$ cat config.mk
export PLATFORM = asap7
export DESIGN_NAME = single_cycle_datapath
export DESIGN_NICKNAME = d
export VERILOG_FILES = /design/src/rtl/mips_pkg.sv /design/src/rtl/single_cycle_datapath_regfile.sv /design/src/rtl/single_cycle_datapath.sv
export SDC_FILE = /design/constraint.sdc
export NUM_CORES = 2
export LEC_CHECK = 0
export BUFFER_PORTS_ARGS = -buffer_cell BUFx4_ASAP7_75t_R
export CAP_MARGIN = 20
export CORE_UTILIZATION = 54
export CORNER = BC
export CTS_BUF_LIST = BUFx4_ASAP7_75t_R BUFx8_ASAP7_75t_R BUFx16f_ASAP7_75t_R
export CTS_CLUSTER_DIAMETER = 30
export DETAILED_ROUTE_END_ITERATION = 8
export PLACE_DENSITY = 0.73
export SLEW_MARGIN = 5
export SYNTH_ARGS = -nofsm -noshare
export SYNTH_HDL_FRONTEND = slang
export SYNTH_SLANG_ARGS = --single-unit
$ cat constraint.sdc
# times in ps, capacitances in fF
create_clock -name clk -period 1650 [get_ports clk]
set_input_delay 165 -clock clk [delete_from_list [all_inputs] [get_ports clk]]
set_output_delay 165 -clock clk [all_outputs]
set_load 2 [all_outputs]
$ cat src/rtl/mips_pkg.sv
// Shared constants for the single-cycle MIPS datapath: ALU op codes, opcodes, reset vector.
package mips_pkg;
  typedef enum logic [2:0] {
    ALU_AND = 3'b000,
    ALU_OR  = 3'b001,
    ALU_ADD = 3'b010,
    ALU_SUB = 3'b110,
    ALU_SLT = 3'b111
  } alu_op_e;

  localparam logic [5:0]  OP_BNE       = 6'b000101;
  localparam logic [31:0] RESET_VECTOR = 32'h0000_0000;
endpackage

$ cat src/rtl/single_cycle_datapath_regfile.sv
// 32x32 register file: two async read ports, one sync write port, R0 hardwired to 0.
// DATAPATH_REGFILE_CLEAR_EN: when defined, active-low reset also clears every register.
module regfile
  import mips_pkg::*;
(
  input  logic        clk,
  input  logic        reset,
  input  logic        we,
  input  logic [4:0]  ra1,
  input  logic [4:0]  ra2,
  input  logic [4:0]  wa,
  input  logic [31:0] wd,
  output logic [31:0] rd1,
  output logic [31:0] rd2
);
  logic [31:0] rf [0:31];

`ifdef DATAPATH_REGFILE_CLEAR_EN
  always_ff @(posedge clk or negedge reset) begin
    if (!reset) begin
      for (int unsigned i = 0; i < 32; i++) rf[i] <= '0;
    end else if (we && wa != '0) begin
      rf[wa] <= wd;
    end
  end
`else
  // Reset low on the edge still blocks the write, even though contents are not cleared.
  always_ff @(posedge clk) begin
    if (reset && we && wa != '0) rf[wa] <= wd;
  end
`endif

  assign rd1 = (ra1 == '0) ? '0 : rf[ra1];
  assign rd2 = (ra2 == '0) ? '0 : rf[ra2];
endmodule

$ cat src/rtl/single_cycle_datapath.sv
// Single-cycle MIPS datapath: PC, register file, sign-extend, ALU and next-PC selection.
// Optional build macro DATAPATH_REGFILE_CLEAR_EN clears the register file on reset.
module single_cycle_datapath
  import mips_pkg::*;
(
  input  logic        clk,
  input  logic        reset,
  input  logic        memtoreg,
  input  logic        pcsrc,
  input  logic        alusrc,
  input  logic        regdst,
  input  logic        regwrite,
  input  logic        jump,
  input  logic        jr,
  input  logic [2:0]  alucontrol,
  output logic        zeroNzero,
  output logic [31:0] pc,
  input  logic [31:0] instr,
  output logic [31:0] aluout,
  output logic [31:0] writedata,
  input  logic [31:0] readdata
);
  logic [31:0] srca, srcb, rd2, signimm, result;
  logic [31:0] pcplus4, pcbranch, pcnext;
  logic [4:0]  writereg;

  regfile u_regfile (
    .clk   (clk),
    .reset (reset),
    .we    (regwrite),
    .ra1   (instr[25:21]),
    .ra2   (instr[20:16]),
    .wa    (writereg),
    .wd    (result),
    .rd1   (srca),
    .rd2   (rd2)
  );

  assign signimm   = {{16{instr[15]}}, instr[15:0]};
  assign srcb      = alusrc ? signimm : rd2;
  assign writedata = rd2;
  assign writereg  = regdst ? instr[15:11] : instr[20:16];
  assign result    = memtoreg ? readdata : aluout;

  always_comb begin
    aluout = '0;
    case (alucontrol)
      ALU_AND: aluout = srca & srcb;
      ALU_OR:  aluout = srca | srcb;
      ALU_ADD: aluout = srca + srcb;
      ALU_SUB: aluout = srca - srcb;
      ALU_SLT: aluout = {31'b0, $signed(srca) < $signed(srcb)};
      default: aluout = '0;
    endcase
  end

  // BNE reuses the SUB zero test, so the flag is inverted for that opcode only.
  assign zeroNzero = (aluout == '0) ^ (instr[31:26] == OP_BNE);

  assign pcplus4  = pc + 32'd4;
  assign pcbranch = pcplus4 + {signimm[29:0], 2'b00};

  always_comb begin
    pcnext = pcplus4;
    if (jr)         pcnext = srca;
    else if (jump)  pcnext = {pcplus4[31:28], instr[25:0], 2'b00};
    else if (pcsrc) pcnext = pcbranch;
  end

  always_ff @(posedge clk or negedge reset) begin
    if (!reset) pc <= RESET_VECTOR;
    else        pc <= pcnext;
  end
endmodule

# Word level (Yosys, flattened, before mapping)
# Memory sizes are Yosys's and may differ from the RTL's.
# Index checks and enable logic that the tools add are counted.
# word_totals
n_memories	1
regBits	32
output_inout_bits	97
ram_bits	1024
# memory_table
memory	depth	width	read_ports	rd_ports_with_merged_regs	wr	line	text
u_regfile.rf	32	32	2	0	1	single_cycle_datapath_regfile.sv:16	logic [31:0] rf [0:31];
# classes
n_mux	11
n_reduce_logical	7
n_addsub	4
eq_ne	5
magnitude_cmp	1
bitwise	3
# ops
op	n
$mux 32	7
$pmux 32 s5	1
$add 32x32->32	2
$add 32x3->32 const B	1
$and 32x32->32	1
$logic_not 32->1	1
$lt 32x32->1	1
$or 32x32->32	1
$sub 32x32->32	1
$logic_not 5->1	2
$eq 3x3->1 const B	2
$eq 6x3->1 const B	1
$mux 5	1
$reduce_bool 5->1	1
$eq 3x1->1 const B	1
$eq 3x2->1 const B	1
$logic_not 3->1	1
$logic_and 1x1->1	2
$mux 1	2
$xor 1x1->1	1

# Logic depth before layout (Yosys ltp)
# logic_depth
word_depth	7
mapped_depth	27
depth_no_buf	22

# Modules after synthesis
# Synthesis repeated with hierarchy kept, for this count alone.
# hier_totals
cells_unflattened	8624
hier_area_um2	1009.373
# by_module_without_submodules
module	cells_per_inst	seq_area_each_um2	area_each_um2	instances
regfile	7006	289.267	829.529	1
single_cycle_datapath	1618	12.131	179.844	1

# Worst setup path after synthesis
# OpenSTA, ideal clock, no wires.
# synth_path
kind	input to output
startpoint	in instr[21]
endpoint	out zeroNzero
path_stages	26
slack_ps	795.9
arrival_ps	689.1
path_buffers	5
cell_sequence	BUFx3 -> BUFx2 -> BUFx2 -> BUFx2 -> BUFx2 -> NAND2x1 -> OA211x2 -> OA33x2 -> AO21x1 -> OA21x2 -> NAND2x1 -> INVx1 -> FAx1 -> INVx1 -> MAJx2 -> OAI21x1 -> OR5x1 -> AND2x2 -> XNOR2x2 -> AND2x2 -> NOR3x1 -> AND5x1 -> AND5x1 -> AND5x1 -> AND2x2 -> XNOR2x2
# synth_via
elab_chain_len	6
# synth_lines
item	line	text
from (decl)	single_cycle_datapath.sv:18	input logic [31:0] instr,
$mem_v2 32x32 or $logic_not 5->1 (tied branches)	-	
$mux 32 (*)	single_cycle_datapath_regfile.sv:33	assign rd1 = (ra1 == '0) ? '0 : rf[ra1];
$sub 32x32->32 (tied with other cells)	single_cycle_datapath.sv:51	ALU_SUB: aluout = srca - srcb;
$pmux 32 s5 (*)	single_cycle_datapath.sv:47	case (alucontrol)
$logic_not 32->1 (*)	single_cycle_datapath.sv:58	assign zeroNzero = (aluout == '0) ^ (instr[31:26] == OP_BNE);
$xor 1x1->1 (*)	single_cycle_datapath.sv:58	
to (decl)	single_cycle_datapath.sv:16	output logic zeroNzero,
# Mark *: on every way between the ends. The rest lies on a longest branch, timed or not.

# Final worst setup path
# layout_path
startpoint	in instr[16]
endpoint	out zeroNzero
# layout_via
elab_chain_len	7
# layout_lines
item	line	text
$mem_v2 32x32 or $logic_not 5->1 (tied branches)	-	
$mux 32 (*)	single_cycle_datapath_regfile.sv:34	assign rd2 = (ra2 == '0) ? '0 : rf[ra2];
$mux 32 (*)	single_cycle_datapath.sv:40	assign srcb = alusrc ? signimm : rd2;
$sub 32x32->32 (tied with other cells)	single_cycle_datapath.sv:51	
$pmux 32 s5 (*)	single_cycle_datapath.sv:47	
$logic_not 32->1 (*)	single_cycle_datapath.sv:58	
$xor 1x1->1 (*)	single_cycle_datapath.sv:58	
# Marks and branches as above.

==> results.yml <==
logic_synthesis:
  synthFlopType: "DFFHQNx1"
  ys_seq_area_frac: 0.298
  ys_ff_latch: 1024
  synth-async-reset-ratio: 0.0313
  syn-mean-instance-area_um2: 0.116
  synth_cells: 8725
  syn-cell-area_um2: 1010
  yosysWarnings: 2
  yosys.cell_types.count: 47
worst_setup_path:
  critical_path.startpoint_type: "primary input"
  cp-end-kind: "output port"
  path_class: "primary input to output port"
  regToRegStartpoint: "u_regfile.rf[21][1]$_DFFE_PP_"
  r2r-end: "u_regfile.rf[2][30]$_DFFE_PP_"
  worstPathMaxFanout: 103
  reg2reg_setup_slack_ps: 1071
  crit_start: "instr[16]"
  reg2reg_depth: 19
  endpoint: "zeroNzero"
  worstPathRequired_ps: 1485
  arrival_ps: 931
grt:
  grt_pass1_vias: 68200
  grt_max_degree: 132
  grt_first_pass_wirelength_um: 45700
  grt_overflow: 0
  grt_usage: 0.186
placement:
  placed_area_um2: 991
  place.gp.congestion: 0.665
  dpl.cell_count: 8620
  detailedPlace.worstSlack_ps: 614
  dpl.hpwl_um: 20300
  io_buffers: 172
clocking:
  cts_sinks: 1024
  numCtsBuffers: 54
  post_cts_resized: 0
  cts_setup_buffers: 0
  worstSkewPairLatency_ps: 78
  cts-root-buf: "BUFx16f"
  hold_buffers: 0
  cts_tree: "built"
  clk_pin_slew_ps: 14
  ctsHtreeMaxLevel: 2
  cts_buffer_depth: 3
detailed_routing:
  avgViaCountPerCell: 9.62
  dr.pass1.iters: 4
  detail_route.wl_per_cell_um: 3.84
  wirelength_um: 33500
  drt_iter0_markers: 2068
  post-route-drc-count: 0
  ant_nets: 0
  vias: 83900
power:
  switchingPower_mw: 1.15
  power.share.sequential: 0.413
  finalPower_mw: 3.52
  p_int_mw: 2.38
  ir_drop_mv: 2.01
  switching_share: 0.325
  combinationalPowerShare: 0.380
  power.leakage_nw: 673
  pwr_density_cell_nw_per_um2: 3460
  clkPwrFrac: 0.207
die:
  die_h_um: 45.3
  dieArea_um2: 2050
  die_w_um: 45.3
  initial_core_util: 0.545
  core-area_um2: 1850
  rows: 159
  ios: 173
min_path:
  holdCritPathClass: "register to register"
  hp-start: "u_regfile.rf[24][13]$_DFFE_PP_"
layout:
  finish.utilization: 0.548
  antennaDiodeCount: 0
  finish.net_count: 8363
  final_cell_count_no_fill: 8723
  final_cell_mix: "AO21x1, DFFHQNx1, AND2x2"
  final_cell_area_um2: 1020
  drive_above_1_share: 0.329
  area_growth_pct: 0.642
  layout_commonest_cell: "AO21x1"
outcome:
  status: "complete, but fails checks"
  violations: "max-slew violations"
timing:
  tns_ps: 0
  tightest_slew_ps: 408
  setup_slack_ps: 554
  layout_min_cycle_time_ps: 1096
  max_freq_ghz: 0.913
  rsz0062_at_grt: "false"
  setup_viol: 0
  slew_headroom: -0.276
  period_share: 0.664
  drv_slew: 124
  whs_ps: 42.0
  finalHoldViolCount: 0
  fin_worst_skew_ps: 11.7
flow_run:
  drv_cap: 0
==> cells by family (layout without fill, tap and decap cells) <==
kind of cell             count (synthesis)  count (layout)  share of synthesized area
adder cells (fa/ha/maj)                 77              77                     0.0103
buffers and inverters                 1505            1074                     0.0884
XOR/XNOR                               122             122                     0.0194
flip-flops                            1024            1024                      0.298
AO/OA/AOI/OAI                         3067            3067                      0.326
AND/OR/NAND/NOR                       2929            2929                      0.257
other                                    1              32                  0.0000433
==> power by group through the flow <==
stage / logic [mW] / registers, mW / clock network [mW]
final: 1.34 / 1.45 / 0.729
after global routing: 1.37 / 1.46 / 0.746
after CTS: 1.31 / 1.45 / 0.722
after detailed placement: 1.31 / 1.48 / 0
after global placement: 1.30 / 1.48 / 0
after floorplan: 1.17 / 1.47 / 0
==> synthesized netlist by cell type, drive strengths merged (45+ instances only) <==
library cell | instances | area, um2
AND2 | 893 | 78.1
AND3 | 168 | 14.7
AO21 | 1447 | 127
AO221 | 120 | 17.5
AOI211 | 63 | 11.0
AOI22 | 45 | 6.56
BUF | 788 | 57.9
DFFHQN | 992 | 289
INV | 717 | 31.4
MAJ | 73 | 9.58
NAND2 | 865 | 75.7
NOR2 | 527 | 46.1
OA21 | 389 | 39.7
OA211 | 701 | 81.8
OAI21 | 77 | 8.98
OR2 | 101 | 8.84
OR3 | 254 | 22.2
XNOR2 | 111 | 17.8
==> metal layers <==
metal  global-route usage  vias to the layer above  wire (um)
M7                      0                        -          0
M4                 0.0807                      833       6700
M3                  0.369                     8718      15500
M2                  0.424                    45500      10200
M5                 0.0379                       33       1120
M6                      0                        0         30
M1                      -                    28900          -
==> critical path, stage by stage <==
cell and delay, ps:
BUFx12 19, BUFx6f 31, BUFx16f 34, BUFx6f 48
OA211x2 55, AO21x1 16, AO221x1 28, NAND3x1 20
NAND2x1 14, NAND2x1 18, INVx1 16, FAx1 18
INVx1 13, MAJx2 22, OAI21x1 15, OR5x1 27
AND2x2 19, XNOR2x2 25, AND2x2 15, NOR3x1 15
AND5x1 32, AND5x1 33, AND5x1 31, AND2x2 20
XNOR2x2 26, BUFx4 19
==> area by class of cell <==
| class | count | area, um2 |
|---|---|---|
| clock buffers | 77 | 21.2 |
| clock inverters | 21 | 2.62 |
| fillers | 9529 | 838 |
| inverters | 717 | 31.6 |
| multi-input cells | 6195 | 619 |
| flip-flops and latches | 1024 | 301 |
| well taps | 398 | 11.6 |
| tie cells | 32 | 1.40 |
| repair buffers | 259 | 27.4 |
==> sequential cells by signal, indices dropped and copies added, names as in the netlist <==
| register | cells |
|---|---|
| u_regfile.rf | 992 |
| pc | 32 |
==> worst min path at each step <==
| stage | to | slack [ps] | cells past startpoint |
|---|---|---|---|
| floorplan | u_regfile.rf[24][13]$_DFFE_PP_ | 38 | 1 |
| global placement | u_regfile.rf[24][13]$_DFFE_PP_ | 40 | 1 |
| detailed placement | u_regfile.rf[24][13]$_DFFE_PP_ | 41 | 1 |
| CTS | u_regfile.rf[24][13]$_DFFE_PP_ | 41 | 1 |
| global route | u_regfile.rf[24][13]$_DFFE_PP_ | 42 | 1 |
| finish | u_regfile.rf[24][13]$_DFFE_PP_ | 42 | 1 |
(Power assumes the default switching activity.)
